**src/rtl/booth_pkg.sv**
```systemverilog
// Shared widths, accumulator FSM states and clamp limits for the Booth product accumulator.
package booth_pkg;

  localparam int unsigned PROD_W_DEF = 32;
  localparam int unsigned ACC_W_DEF  = 40;

  typedef enum logic [1:0] {
    IDLE = 2'd0,
    ACC  = 2'd1,
    FULL = 2'd2
  } acc_state_e;

  localparam logic [ACC_W_DEF-1:0] ACC_MAX = {1'b0, {(ACC_W_DEF-1){1'b1}}};
  localparam logic [ACC_W_DEF-1:0] ACC_MIN = {1'b1, {(ACC_W_DEF-1){1'b0}}};

endpackage

```
**src/rtl/booth_sat_add.sv**
```systemverilog
// Combinational signed accumulate: acc + sign-extended product, with overflow flag and optional clamp.
module booth_sat_add #(
  parameter int unsigned PROD_W   = 32,
  parameter int unsigned ACC_W    = 40,
  parameter bit          SATURATE = 1'b1
) (
  input  logic [ACC_W-1:0]  i_acc,
  input  logic [PROD_W-1:0] i_prod,
  output logic [ACC_W-1:0]  o_sum_c,
  output logic              o_ovf_c
);

  localparam logic [ACC_W-1:0] W_MAX = {1'b0, {(ACC_W-1){1'b1}}};
  localparam logic [ACC_W-1:0] W_MIN = {1'b1, {(ACC_W-1){1'b0}}};

  logic [ACC_W:0] w_prod_ext;
  logic [ACC_W:0] w_sum;

  // One guard bit above ACC_W exposes signed overflow as a sign disagreement.
  assign w_prod_ext = {{(ACC_W+1-PROD_W){i_prod[PROD_W-1]}}, i_prod};
  assign w_sum      = {i_acc[ACC_W-1], i_acc} + w_prod_ext;
  assign o_ovf_c    = w_sum[ACC_W] ^ w_sum[ACC_W-1];

  always_comb begin
    o_sum_c = w_sum[ACC_W-1:0];
    if (SATURATE && o_ovf_c) begin
      o_sum_c = w_sum[ACC_W] ? W_MIN : W_MAX;
    end
  end

endmodule

```
**src/rtl/booth_product_accumulator.sv**
```systemverilog
// Groups the signed product stream into dot-product sums and hands one result per group downstream.
module booth_product_accumulator
  import booth_pkg::*;
#(
  parameter int unsigned PROD_W   = PROD_W_DEF,
  parameter int unsigned ACC_W    = ACC_W_DEF,
  parameter bit          SATURATE = 1'b1
) (
  input  logic              clk,
  input  logic              rst_n,
  input  logic              in_valid,
  output logic              in_ready,
  input  logic [PROD_W-1:0] in_prod,
  input  logic              in_last,
  output logic              out_valid,
  input  logic              out_ready,
  output logic [ACC_W-1:0]  out_data,
  output logic              out_ovf,
  output logic [15:0]       out_count
);

  acc_state_e       r_state,     w_state;
  logic [ACC_W-1:0] r_acc,       w_acc;
  logic [15:0]      r_cnt,       w_cnt;
  logic             r_ovf,       w_ovf_acc;
  logic [ACC_W-1:0] r_out_data,  w_out_data;
  logic             r_out_ovf,   w_out_ovf;
  logic [15:0]      r_out_count, w_out_count;

  logic [ACC_W-1:0] w_sum;
  logic             w_ovf;
  logic             w_accept;
  logic [15:0]      w_cnt_inc;

  booth_sat_add #(
    .PROD_W   (PROD_W),
    .ACC_W    (ACC_W),
    .SATURATE (SATURATE)
  ) u_sat_add (
    .i_acc   (r_acc),
    .i_prod  (in_prod),
    .o_sum_c (w_sum),
    .o_ovf_c (w_ovf)
  );

  assign out_valid = (r_state == FULL);
  assign in_ready  = !out_valid || out_ready;
  assign w_accept  = in_valid && in_ready;
  assign w_cnt_inc = (r_cnt == 16'hFFFF) ? r_cnt : r_cnt + 16'd1;

  assign out_data  = r_out_data;
  assign out_ovf   = r_out_ovf;
  assign out_count = r_out_count;

  always_ff @(posedge clk or negedge rst_n) begin
    if (!rst_n) begin
      r_state     <= IDLE;
      r_acc       <= '0;
      r_cnt       <= '0;
      r_ovf       <= 1'b0;
      r_out_data  <= '0;
      r_out_ovf   <= 1'b0;
      r_out_count <= '0;
    end else begin
      r_state     <= w_state;
      r_acc       <= w_acc;
      r_cnt       <= w_cnt;
      r_ovf       <= w_ovf_acc;
      r_out_data  <= w_out_data;
      r_out_ovf   <= w_out_ovf;
      r_out_count <= w_out_count;
    end
  end

  // Accumulator datapath and next state; a last beat always loads the result register.
  always_comb begin
    w_state     = r_state;
    w_acc       = r_acc;
    w_cnt       = r_cnt;
    w_ovf_acc   = r_ovf;
    w_out_data  = r_out_data;
    w_out_ovf   = r_out_ovf;
    w_out_count = r_out_count;

    if (w_accept && in_last) begin
      w_out_data  = w_sum;
      w_out_ovf   = r_ovf | w_ovf;
      w_out_count = w_cnt_inc;
      w_acc       = '0;
      w_cnt       = '0;
      w_ovf_acc   = 1'b0;
      w_state     = FULL;
    end else begin
      if (w_accept) begin
        w_acc     = w_sum;
        w_cnt     = w_cnt_inc;
        w_ovf_acc = r_ovf | w_ovf;
      end
      case (r_state)
        IDLE:    if (w_accept) w_state = ACC;
        ACC:     w_state = ACC;
        FULL:    if (out_ready) w_state = (w_cnt != 16'd0) ? ACC : IDLE;
        default: w_state = IDLE;
      endcase
    end
  end

endmodule

```
**config.mk**
```make
export PLATFORM = asap7
export DESIGN_NAME = booth_product_accumulator
export DESIGN_NICKNAME = d
export VERILOG_FILES = /design/src/rtl/booth_pkg.sv /design/src/rtl/booth_sat_add.sv /design/src/rtl/booth_product_accumulator.sv
export SDC_FILE = /design/constraint.sdc
export NUM_CORES = 1
export LEC_CHECK = 0
export ABC_AREA = 0
export ABC_CLOCK_PERIOD_IN_PS = 670
export BUFFER_PORTS_ARGS = -buffer_cell BUFx4_ASAP7_75t_R
export CORE_MARGIN = 1.5
export CORE_UTILIZATION = 62
export CORNER = TC
export CTS_BUF_LIST = BUFx8_ASAP7_75t_R
export DETAILED_ROUTE_END_ITERATION = 16
export PLACE_DENSITY = 0.81
export SETUP_SLACK_MARGIN = 10.0
export SYNTH_ARGS = -nofsm -noshare
export SYNTH_HDL_FRONTEND = slang
export SYNTH_HIERARCHICAL = 1
export SYNTH_MINIMUM_KEEP_SIZE = 0
export SYNTH_SLANG_ARGS = --single-unit
export TNS_END_PERCENT = 20
```
**constraint.sdc**
```tcl
# times in ps, capacitances in fF
create_clock -name clk -period 670 [get_ports clk]
set_clock_uncertainty 15 [all_clocks]
set_input_delay 33.5 -clock clk [delete_from_list [all_inputs] [get_ports clk]]
set_output_delay 33.5 -clock clk [all_outputs]
set_load 1 [all_outputs]
```
# Word level (Yosys, flattened, before mapping)
# Cells that the tools add are included.
dict set report word_totals {
  elab_cells 39
  in_bits 37
  regBits 116
}
dict set report op_classes {
  bitwise_logic 2
  muxes 15
  addsub 2
  n_reduce_logical 8
  n_eq_ne 5
}
# cell count
set op_table {}
lappend op_table {{two-way mux 40 bit} 4}
lappend op_table {{two-way mux 16 bit} 4}
lappend op_table {{adder 40 x 32 -> 41 bit} 1}
lappend op_table {{adder 16 x 1 -> 16 bit, second input constant} 1}
lappend op_table {{== test 16 bit, second input constant} 1}
lappend op_table {{nonzero test 16 bit} 1}
lappend op_table {{two-way mux 2 bit} 3}
lappend op_table {{one-hot mux 2 bit (3 select lines)} 1}
lappend op_table {{two-way mux 1 bit} 3}
lappend op_table {{inequality test 3 x 1 -> 1 bit, second input constant} 1}
lappend op_table {{inequality test 3 bit, second input constant} 1}
lappend op_table {{== test 2 x 1 -> 1 bit, second input constant} 1}
lappend op_table {{== test 2 bit, second input constant} 1}
lappend op_table {{logical AND 1 bit} 2}
lappend op_table {{logical NOT 2 bit} 1}
lappend op_table {{AND reduction 2 bit} 1}
lappend op_table {{nonzero test 2 bit} 1}
lappend op_table {{logical NOT 1 bit} 1}
lappend op_table {{logical OR 1 bit} 1}
lappend op_table {{bitwise OR 1 bit} 1}
lappend op_table {{bitwise XOR 1 bit} 1}

# Logic depth before layout (Yosys ltp)
# Gate-level depths: netlist of run 1.
dict set report logic_depth {
  depth_word 11
  depth_mapped 18
  ltp_nobuf 15
}

# Hierarchy
# Netlist of run 1, hierarchy kept.
# mod cells_each area_per_inst_um2 n_inst
set modules_own_cells {}
lappend modules_own_cells {booth_product_accumulator 574 81.386 1}
lappend modules_own_cells {booth_sat_add 422 47.677 1}

# Worst setup path before layout of run 1
# Ideal clock, no wire load.
dict set report synth_timing {
  kind {flip-flop to flip-flop}
  start {register r_acc[8]}
  end {register r_acc[0]}
  path_slack_ps 105.4
  path_stages_with_launch 19
  period_less_slack_ps 564.6
  t_required_ps 635.8
  path_buffers 3
  t_arrival_ps 530.4
  path_cell_list {DFFASRHQNx1 > INVx1 > BUFx6f > XOR2x2 > AND4x1 > AO221x1 > AOI21x1 > OAI21x1 > AO21x1 > AO21x1 > AO32x1 > INVx1 > FAx1 > BUFx4f > AND2x2 > BUFx2 > OA21x2 > AND3x1 > AO21x1}
}
dict set report synth_via {
  elab_chain_cells 5
}
# element line_no
set synth_rtl {}
lappend synth_rtl {{from (decl)} booth_product_accumulator.sv:23} ;# logic [ACC_W-1:0] r_acc, w_acc;
lappend synth_rtl {{from (signal assigned)} booth_product_accumulator.sv:66} ;# r_acc <= w_acc;
lappend synth_rtl {{adder 40 x 32 -> 41 bit *} booth_sat_add.sv:21} ;# assign w_sum = {i_acc[ACC_W-1], i_acc} + w_prod_ext;
lappend synth_rtl {{two-way mux 40 bit or bitwise XOR 1 bit (tied branches)} {booth_sat_add.sv:27, booth_sat_add.sv:22}}
lappend synth_rtl {{two-way mux 40 bit *} booth_sat_add.sv:26} ;# if (SATURATE && o_ovf_c) begin
lappend synth_rtl {{net w_sum[0]} booth_product_accumulator.sv:30} ;# logic [ACC_W-1:0] w_sum;
lappend synth_rtl {{two-way mux 40 bit *} booth_product_accumulator.sv:94} ;# if (w_accept) begin
lappend synth_rtl {{two-way mux 40 bit *} booth_product_accumulator.sv:85} ;# if (w_accept && in_last) begin
# The timed path passes the listed nets; every way through them passes the cells marked *. The select of a mux whose other input is x is not followed.
# A chain may end at the register's enable or synchronous reset.

# Final worst setup path of run 1
dict set report layout_timing {
  start {register r_acc[8]}
  end {register r_acc[20]}
}
# The elaborated chain is that of the path after synthesis.

==> metrics, run 1 <==
placed cell areas=142.5 µm²; Worst Max-Slew Pin Slew=229.1 ps; Die Ht=17.43 µm; total negative slack=0 ps; post-layout instance area=147.0 µm²; Final ANT Viol Nets=0; Max-slew headroom=28.41%; H-tree Lvls=4; status=finished clean; # placed instances=1,255; CP endpoint kind=flip-flop; GRT Total Usage=10.64%; Leak Pwr=0.1057 µW; Via density=7.566; Final #Nets=1,211; WP data arrival=633 ps; synth unique cells=46; first-pass GRT wire length=4.277 mm; Worst-Skew Late Latency=64 ps; post-layout min period=606.5 ps; Synth Cell Area=129.1 µm²; ys flop type=DFFASRHQNx1; Detailed Routing Iterations Pass 1=4; wirelength, routed=2.702 mm; Max Fclk=1649 MHz; Yosys reg bits=116; Worst Slack Setup Final=63.47 ps; vias in the first global route=8,610; final std cells w/o fill=1,289; Worst Path Required=697 ps; DRT iter0 DRCs=272; Synth Instances=996; Initial Utilization=64.00%; Max FO, Critical Path=31; endpoints failing setup=0; CTS Buf Count=17; Ys Warns=33; Final Wtd Congestion=0.5608; Max Slew Vio Count=0; largest net degree at the start of global routing=72; peak supply drop=0.003430 V; clock sink count=116; Worst-path clk slew=16 ps; final worst path period share=90.53%; final hold viol count=0; CP Launch Type=flip-flop; DRC Markers=0; CP Class=flip-flop to flip-flop; max-cap violations=0; share of the synthesized area in the top cell type=34.07%; Cell Pwr Density=9614 nW/µm²; WL/cell=2.096 µm; TritonCTS clock tree=done; CTS max path bufs=2; post-synthesis sequential area ratio=34.07%; Antenna diodes=0; RSZ-0062 raised after global routing=false; Cell Rows=52; die area=303.7 µm²; Area growth, synth to finish=13.87%; Core Area=201.7 µm²; DP HPWL=1.901 mm; Post-synth ARST share=100.0%; Resized cells post-CTS=0; via count=9,753; worst slack, placed=65.40 ps; synth top area cells=DFFASRHQNx1 (34%), AO21x1 (10%), AND3x1 (7.6%); CTS root buf=BUFx8; overall power=1413 µW; Top Ports=96; leading area contributor after synthesis=DFFASRHQNx1; layout cell share with drive strength beyond 1=33.59%; grt total ovfl=0; Port Buf Inserts=95; HP Class=input port to asynchronous set/reset pin; Mean Syn Cell Area=0.1296 µm²; die outline width=17.43 µm
[kinds of logic (layout without fill, tap and decap cells)]
group	after synthesis	after routing	synth area share [%]
compound gates	288	288	23.79
simple gates	286	286	20.15
buf+inv	188	262	8.066
flops	116	116	34.07
xor+xnor	79	79	9.885
fa+ha+maj	38	38	3.999
other cells	1	116	0.03389
[synth_stat cells, drive strengths merged (4+ instances only)]
cell type	instances
NAND2	20
OA211	18
INV	127
XNOR2	30
NOR2	23
XOR2	49
OR5	5
AND2	58
AOI22	6
OR2	22
AND3	112
AND4	17
DFFASRHQN	116
AOI21	18
AO32	10
OR4	7
AOI221	4
OR3	17
AO221	11
AO31	6
OAI21	5
MAJ	36
BUF	61
AO21	157
OA21	38
[registers in the layout, summed over array words and instances (netlist names)]
signal / count
r_cnt: 16
r_ovf: 1
out_data: 40
r_state: 2
out_count: 16
r_acc: 40
out_ovf: 1
[critical path, stage by stage (launching register included)]
cell         delay [ps]
DFFASRHQNx1          55
INVx1                29
XOR2x2               54
AND4x1               36
AO221x1              30
AOI21x1              18
OAI21x1              25
AO21x1               30
AO21x1               27
AO32x1               26
INVx1                12
FAx1                 58
AND2x2               79
OA21x2               44
AND3x1               25
AO21x1               17
[area by class of cell]
cell class	instances	area (µm²)
flip-flops and latches	116	43.97
clock buffers	17	2.974
inverters	127	5.555
clock inverters	15	1.298
tie cells	116	5.074
fillers	1133	54.70
repair buffers	103	10.42
multi-input cells	691	74.64
well taps	104	3.033
[cells in the final DEF (no fill, tap or decap), drive strengths merged, types with 2 or more instances in the layout]
master and instances:
OA22 3, AOI21 18, OAI22 3, AND4 17
AND5 2, INV 141, AND2 58, NOR3 3
BUF 120, AO22 3, OR2 22, OR4 7
AOI22 6, NOR2 23, NAND2 20, AO221 11
FA 2, AO31 6, AO21 157, OA31 2
AO222 2, AOI221 4, MAJ 36, XNOR2 30
AO32 10, OA211 18, AND3 112, OA21 38
OAI21 5, OR5 5, OR3 17, DFFASRHQN 116
XOR2 49, TIEHI 116
[stage by stage]
| step | hold slack (ps) | util, % |
|---|---|---|
| floorplan | -2.663 | - |
| global placement | 41.97 | 70.68 |
| detailed placement | 42.26 | 70.68 |
| CTS | 4.472 | 72.87 |
| global route | 4.105 | 72.87 |
| finish | 1.413 | 72.87 |
[layer usage]
metal / global-route usage, % / share of wire [%] / routed length, µm
M7: 0 / 0 / 0
M6: 0 / 0 / 0
M5: 2.085 / 2.3 / 61
M4: 2.575 / 10 / 269
M3: 21.36 / 49 / 1336
M2: 25.82 / 38 / 1034
[path summary, 6_finish.rpt]
check	slack (ps)	endpoint	cells after the start	from
min	1	out_data[12]$_DFFE_PN0P_	2	rst_n
min in group clk	8	r_state[1]$_DFFE_PN0P_	4	out_ready
max in group asynchronous	487	r_acc[29]$_DFFE_PN0P_	3	rst_n
min reg2reg	42	out_count[9]$_DFFE_PN0P_	1	out_count[9]$_DFFE_PN0P_
max	63	r_acc[20]$_DFFE_PN0P_	15	r_acc[8]$_DFFE_PN0P_
max reg2reg	63	r_acc[20]$_DFFE_PN0P_	15	r_acc[8]$_DFFE_PN0P_
[what timing repair did]
| action | in CTS | in global routing |
|---|---|---|
| hold buffers | 2 | 0 |
| endpoints found under the hold margin | 71 | 0 |
| setup buffers | 0 | 0 |
| setup endpoints to repair | 0 | 0 |
[power by group]
part           internal, µW  switching (µW)  total [µW]
sequential              291            28.0         319
combinational           481             429         910
clock                  93.6            90.0         184
No activity file was read; power rests on OpenSTA's default activity.
==> inputs of run 2 (changes only) <==
CORE_UTILIZATION = 25   (was 62)
PLACE_DENSITY = 0.38   (was 0.81)
==> run 2 against run 1 <==
Against the previous run: register-to-register slack got worse by 5 ps; clock-buffer cell count rose by 1; clock power barely moved; critical path depth rose by 1; setup slack got worse by 4.9 ps; sequential share of layout area fell by 0.48 points; critical endpoint is now out_data[13]$_DFFE_PN0P_; largest cell class unchanged.
==> metrics, run 2 (same netlist as run 1, synthesis figures left out) <==
status=finished clean (unchanged); Cell Chain, Critical Path=INVx1, XOR2x2, AND4x1, AO221x1, AOI21x1, OAI21x1, AO21x1, AO21x1, AO32x1, INVx1, FAx1, OR2x2, BUFx6f, AO21x1, AND3x1, AO21x1 (was INVx1, XOR2x2, AND4x1, AO221x1, AOI21x1, OAI21x1, AO21x1, AO21x1, AO32x1, INVx1, FAx1, AND2x2, OA21x2, AND3x1, AO21x1); Via density=7.142 (was 7.566); final hold viol count=0 (unchanged); CTS Buf Count=17 (unchanged); clock sink count=116 (unchanged); Core Area=508.3 µm² (was 201.7 µm²); Port Buf Inserts=95 (unchanged); Detailed Routing Iterations Pass 1=4 (unchanged); Final Wtd Congestion=0.5447 (was 0.5608); TritonCTS clock tree=done (unchanged); CP Launch Type=flip-flop (unchanged); buffer and inverter count on the worst path=3 (was 2); # placed instances=1,320 (was 1,255); Critical Path Stages=16 (was 15); Worst Max-Slew Pin Slew=238.3 ps (was 229.1 ps); HP Class=input port to asynchronous set/reset pin (unchanged); RSZ-0062 raised after global routing=false (unchanged); DP HPWL=2.508 mm (was 1.901 mm); total negative slack=0 ps (unchanged); Crit path top cell by count=AO21x1 (unchanged); grt total ovfl=0 (unchanged); Max FO, Critical Path=19 (was 31); layout cell share with drive strength beyond 1=33.81% (was 33.59%); WL/cell=2.594 µm (was 2.096 µm); crit-path leading delay family=compound AO/OA/AOI/OAI gates (unchanged); Initial Utilization=25.39% (was 64.00%); peak supply drop=0.001765 V (was 0.003430 V); Max Fclk=1635 MHz (was 1649 MHz); most common cell after layout, fill and taps aside=AO21x1 (unchanged); fin util=29.39% (was 72.87%); endpoints failing setup=0 (unchanged); slack of the worst reg-to-reg path=59 ps (was 63 ps); Final #Nets=1,219 (was 1,211); CTS root buf=BUFx8 (unchanged); Max-slew headroom=25.54% (was 28.41%); Cell Rows=83 (was 52); Top Ports=96 (unchanged); die area=661.6 µm² (was 303.7 µm²); Cell Pwr Density=9606 nW/µm² (was 9614 nW/µm²); WP data arrival=658 ps (was 633 ps); wirelength, routed=3.522 mm (was 2.702 mm); final std cells w/o fill=1,358 (was 1,289); largest net degree at the start of global routing=97 (was 72); via count=9,699 (was 9,753); Antenna diodes=0 (unchanged); Worst-path clk slew=14 ps (was 16 ps); max-cap violations=0 (unchanged); commonest cells after routing, fill and taps aside=AO21x1 (154), INVx1 (130), DFFASRHQNx1 (116), TIEHIx1 (116), AND3x1 (112) (was AO21x1 (154), INVx1 (128), DFFASRHQNx1 (116), TIEHIx1 (116), AND3x1 (112)); vias in the first global route=8,746 (was 8,610); die outline width=25.72 µm (was 17.43 µm); max incr delay on CP=69 ps (was 79 ps); first-pass GRT wire length=5.260 mm (was 4.277 mm); hold_ws=15.61 ps (was 1.413 ps); Slowest cell on crit path=FAx1 (was AND2x2); H-tree Lvls=4 (unchanged); Worst Path Required=717 ps (was 697 ps); Final ANT Viol Nets=0 (unchanged); DRT iter0 DRCs=181 (was 272); final worst path period share=91.26% (was 90.53%); FF-to-FF path depth=16 (was 15); setup bufs post-CTS=0 (unchanged); Die Ht=25.72 µm (was 17.43 µm); overall power=1435 µW (was 1413 µW); post-layout min period=611.4 ps (was 606.5 ps); Area growth, synth to finish=15.73% (was 13.87%); Max Slew Vio Count=0 (unchanged); DRC Markers=0 (unchanged); Reg-to-Reg Start=r_acc[8]$_DFFE_PN0P_ (unchanged); CP endpoint kind=flip-flop (unchanged); GRT Total Usage=6.465% (was 10.64%); CTS max path bufs=2 (unchanged); Worst-Skew Late Latency=70 ps (was 64 ps); reg2reg end=out_data[13]$_DFFE_PN0P_ (was r_acc[20]$_DFFE_PN0P_); Leak Pwr=0.1068 µW (was 0.1057 µW); CP Class=flip-flop to flip-flop (unchanged)
-- run 2: changes by cell type in the layout (fill, tap and decap cells not counted) --
cell          delta
INVx4            -2
INVx5            +1
INVx1            +2
BUFx3            -1
BUFx8            +1
CKINVDCx5p33     -1
BUFx2            +5
BUFx6f           +4
INVx3            -2
-- run 2: timing repair --
item / CTS / global route
hold endpoints to repair: 47 / 4
resized for setup: 0 / 0
hold buffers: 6 / 1
-- run 2: through the flow --
stage / setup WS (ps) / area, µm²
2_1_floorplan: 105.4 / 134.1
3_3_place_gp: 69.40 / 144.9
3_5_place_dp: 61.57 / 144.9
4_1_cts: 56.50 / 149.3
5_1_grt: 27.84 / 149.4
6_report: 58.56 / 149.4
-- run 2: power breakdown --
| group | switching [µW] | leakage [µW] | total [µW] | internal [µW] |
|---|---|---|---|---|
| clock network | 88.3 | 0.00512 | 185 | 96.3 |
| registers | 26.7 | 0.0191 | 318 | 291 |
| logic | 447 | 0.0826 | 932 | 485 |
-- run 2: final cells by class --
| cell class | instances | area, µm² |
|---|---|---|
| fill | 2448 | 358.9 |
| tie | 116 | 5.074 |
| tap | 166 | 4.841 |
| clock buffer | 18 | 3.149 |
| timing repair buffer | 111 | 11.28 |
| sequential | 116 | 43.97 |
| clock inverter | 13 | 0.8456 |
| multi-input combinational | 691 | 74.64 |
| inverter | 127 | 5.555 |
-- run 2: worst max-delay path by stage --
stage	to	from
2_1_floorplan	r_acc[0]$_DFFE_PN0P_	r_acc[8]$_DFFE_PN0P_
3_3_place_gp	out_data[13]$_DFFE_PN0P_	r_acc[8]$_DFFE_PN0P_
3_5_place_dp	out_data[13]$_DFFE_PN0P_	r_acc[8]$_DFFE_PN0P_
4_1_cts	out_data[13]$_DFFE_PN0P_	r_acc[8]$_DFFE_PN0P_
5_1_grt	out_data[13]$_DFFE_PN0P_	r_acc[8]$_DFFE_PN0P_
6_report	out_data[13]$_DFFE_PN0P_	r_acc[8]$_DFFE_PN0P_
-- run 2: layer usage --
layer  share of wire (%)  track usage [%]  vias up  wire length [µm]
M4                   5.5            2.165       77               194
M5                   3.2            2.255        0               111
M2                    45            15.20     5620              1581
M6                     0                0        0                 0
M3                    46            12.11      327              1635
M1                     -                -     3675                 -
M7                     0                0        -                 0
-- run 2: worst register-to-register path: stages, from the launching register on --
cell and delay [ps]:
DFFASRHQNx1 54, INVx1 30, XOR2x2 56, AND4x1 38, AO221x1 30, AOI21x1 19
OAI21x1 27, AO21x1 30, AO21x1 27, AO32x1 26, INVx1 12, FAx1 70
OR2x2 54, BUFx6f 37, AO21x1 36, AND3x1 22, AO21x1 22
==> inputs of run 3 (changes only) <==
GPL_TIMING_DRIVEN = 0   (was unset)
==> run 3 against run 2 <==
Against the previous run: sequential cell count stayed put; via count grew 2.9%; cell count up 4.1%; combinational power rose by 2.8%; cell area rose by 3.5%; register-to-register slack got worse by 20 ps; global-route usage rose by 0.31 points; critical path depth grew 2; hold slack worse by 6.7 ps; core utilization rose by 1.0 points; largest power group unchanged; clock-buffer cell count down 1; wire length is 5.7% higher.
==> metrics, run 3 (same netlist as run 1, synthesis figures left out) <==
Max-slew headroom=48.05% (was 25.54%); most common cell after layout, fill and taps aside=AO21x1 (unchanged); Via density=7.062 (was 7.142); max incr delay on CP=61 ps (was 69 ps); GR peak layer=M2 (unchanged); HP Class=input port to asynchronous set/reset pin (unchanged); Final ANT Viol Nets=0 (unchanged); layout cell share with drive strength beyond 1=36.97% (was 33.81%); first-pass GRT wire length=5.481 mm (was 5.260 mm); RSZ-0062 raised after global routing=false (unchanged); CTS max path bufs=2 (unchanged); wirelength, routed=3.722 mm (was 3.522 mm); die outline width=25.72 µm (unchanged); Max Slew Vio Count=0 (unchanged); Die Ht=25.72 µm (unchanged); Area growth, synth to finish=19.74% (was 15.73%); DRT iter0 DRCs=241 (was 181); Cell Pwr Density=9519 nW/µm² (was 9606 nW/µm²); CP endpoint kind=flip-flop (unchanged); via count=9,978 (was 9,699); status=finished clean (unchanged); buffer and inverter count on the worst path=5 (was 3); M2 Usage GRT=15.96% (was 15.20%); total negative slack=0 ps (unchanged); endpoints failing setup=0 (unchanged); # fillers=2,524 (was 2,448); Worst Path Required=704 ps (was 717 ps); Slowest cell on crit path=FAx1 (unchanged); H-tree Lvls=4 (unchanged); GRT M3 Usage=12.74% (was 12.11%); die area=661.6 µm² (unchanged); Top Ports=96 (unchanged); WP data arrival=665 ps (was 658 ps); Core Area=508.3 µm² (unchanged); DRC Markers=0 (unchanged); largest net degree at the start of global routing=117 (was 97); Worst Slack Setup Final=38.90 ps (was 58.56 ps); worst slack, placed=22.69 ps (was 61.57 ps); Final Wtd Congestion=0.5512 (was 0.5447); Leak Pwr=0.1132 µW (was 0.1068 µW); vias in the first global route=9,107 (was 8,746); Worst-path clk slew=16 ps (was 14 ps); CP Launch Type=flip-flop (unchanged); M4 Track Usage GR=2.240% (was 2.165%); Crit path top cell by count=AO21x1 (unchanged); TritonCTS clock tree=done (unchanged); post-layout min period=631.1 ps (was 611.4 ps); Worst-Skew Late Latency=68 ps (was 70 ps); grt total ovfl=0 (unchanged); clock sink count=116 (unchanged); WL/cell=2.634 µm (was 2.594 µm); Max FO, Critical Path=10 (was 19); GRT Total Usage=6.778% (was 6.465%); Antenna diodes=0 (unchanged); CTS root buf=BUFx8 (unchanged); final hold viol count=0 (unchanged); CTS Buf Count=17 (unchanged); CP Class=flip-flop to flip-flop (unchanged); Worst Max-Slew Pin Slew=166.3 ps (was 238.3 ps); Cell Chain, Critical Path=INVx1, BUFx6f, XOR2x2, AND4x1, AO221x1, AOI21x1, OAI21x1, AO21x1, AO21x1, AO32x1, INVx1, FAx1, BUFx5, AND2x2, BUFx2, OA21x2, AND3x1, AO21x1 (was INVx1, XOR2x2, AND4x1, AO221x1, AOI21x1, OAI21x1, AO21x1, AO21x1, AO32x1, INVx1, FAx1, OR2x2, BUFx6f, AO21x1, AND3x1, AO21x1); Detailed Routing Iterations Pass 1=4 (unchanged); Initial Utilization=25.39% (unchanged); DP HPWL=2.738 mm (was 2.508 mm); peak supply drop=0.001639 V (was 0.001765 V); Cell Rows=83 (unchanged); crit-path leading delay family=compound AO/OA/AOI/OAI gates (unchanged); Max Fclk=1585 MHz (was 1635 MHz); Final #Nets=1,273 (was 1,219); max-cap violations=0 (unchanged); Port Buf Inserts=95 (unchanged); final worst path period share=94.19% (was 91.26%); commonest cells after routing, fill and taps aside=AO21x1 (154), INVx1 (127), DFFASRHQNx1 (116), TIEHIx1 (116), AND3x1 (112) (was AO21x1 (154), INVx1 (130), DFFASRHQNx1 (116), TIEHIx1 (116), AND3x1 (112))
run 3: worst register-to-register path, stage by stage, from the launching register on:
cell,delay [ps]
DFFASRHQNx1,56
INVx1,17
BUFx6f,23
XOR2x2,38
AND4x1,26
AO221x1,32
AOI21x1,27
OAI21x1,23
AO21x1,36
AO21x1,31
AO32x1,32
INVx1,17
FAx1,61
BUFx5,34
AND2x2,24
BUFx2,38
OA21x2,37
AND3x1,26
AO21x1,17
run 3: path summary, 6_finish.rpt:
kind	start	to	slack [ps]	depth (start not counted)
min reg2reg	out_count[3]$_DFFE_PN0P_	out_count[3]$_DFFE_PN0P_	42	1
max reg2reg	r_acc[8]$_DFFE_PN0P_	out_data[27]$_DFFE_PN0P_	39	18
min	rst_n	out_count[4]$_DFFE_PN0P_	9	4
max in group asynchronous	rst_n	r_acc[4]$_DFFE_PN0P_	555	4
max	r_acc[8]$_DFFE_PN0P_	out_data[27]$_DFFE_PN0P_	39	18
min in group clk	in_last	r_state[1]$_DFFE_PN0P_	10	3
run 3: what timing repair did:
action | CTS | global route
setup buffers | 0 | 2
hold endpoints to repair | 1 | 33
resized for setup | 0 | 1
endpoints found under the setup margin | 0 | 47
hold buffers | 2 | 3
run 3: where the power goes:
group	total [µW]	internal, µW	switching (µW)	leakage (µW)
combinational	958	504	454	0.0885
clock	197	96.5	100	0.00558
sequential	316	291	25.4	0.0191
run 3: per-layer routing:
metal,vias up,routed length [µm]
M7,-,0
M6,0,0
M5,0,121
M4,76,177
M3,310,1742
M2,5809,1681
M1,3783,-
run 3: area by class of cell:
cell class,count,area [µm²],area share [%]
plain buffers,61,4.855,3.142
multi-input cells,691,74.64,48.30
flip-flops and latches,116,43.97,28.46
clock buffers,17,2.974,1.925
inverters,127,5.555,3.595
repair buffers,104,11.11,7.189
well taps,166,4.841,3.132
clock inverters,15,1.516,0.9812
tie cells,116,5.074,3.283
run 3: stage by stage:
step	utilization (%)	hold WS [ps]	cells	total power, µW	cell area (µm²)
after global routing	30.40	6.100	1413	1542	154.5
after global placement	29.24	42.72	1372	1281	148.6
after detailed placement	29.24	42.74	1372	1279	148.6
after CTS	30.15	7.576	1406	1482	153.3
final	30.40	8.866	1413	1471	154.5
after floorplan	-	-2.663	1111	1086	134.1
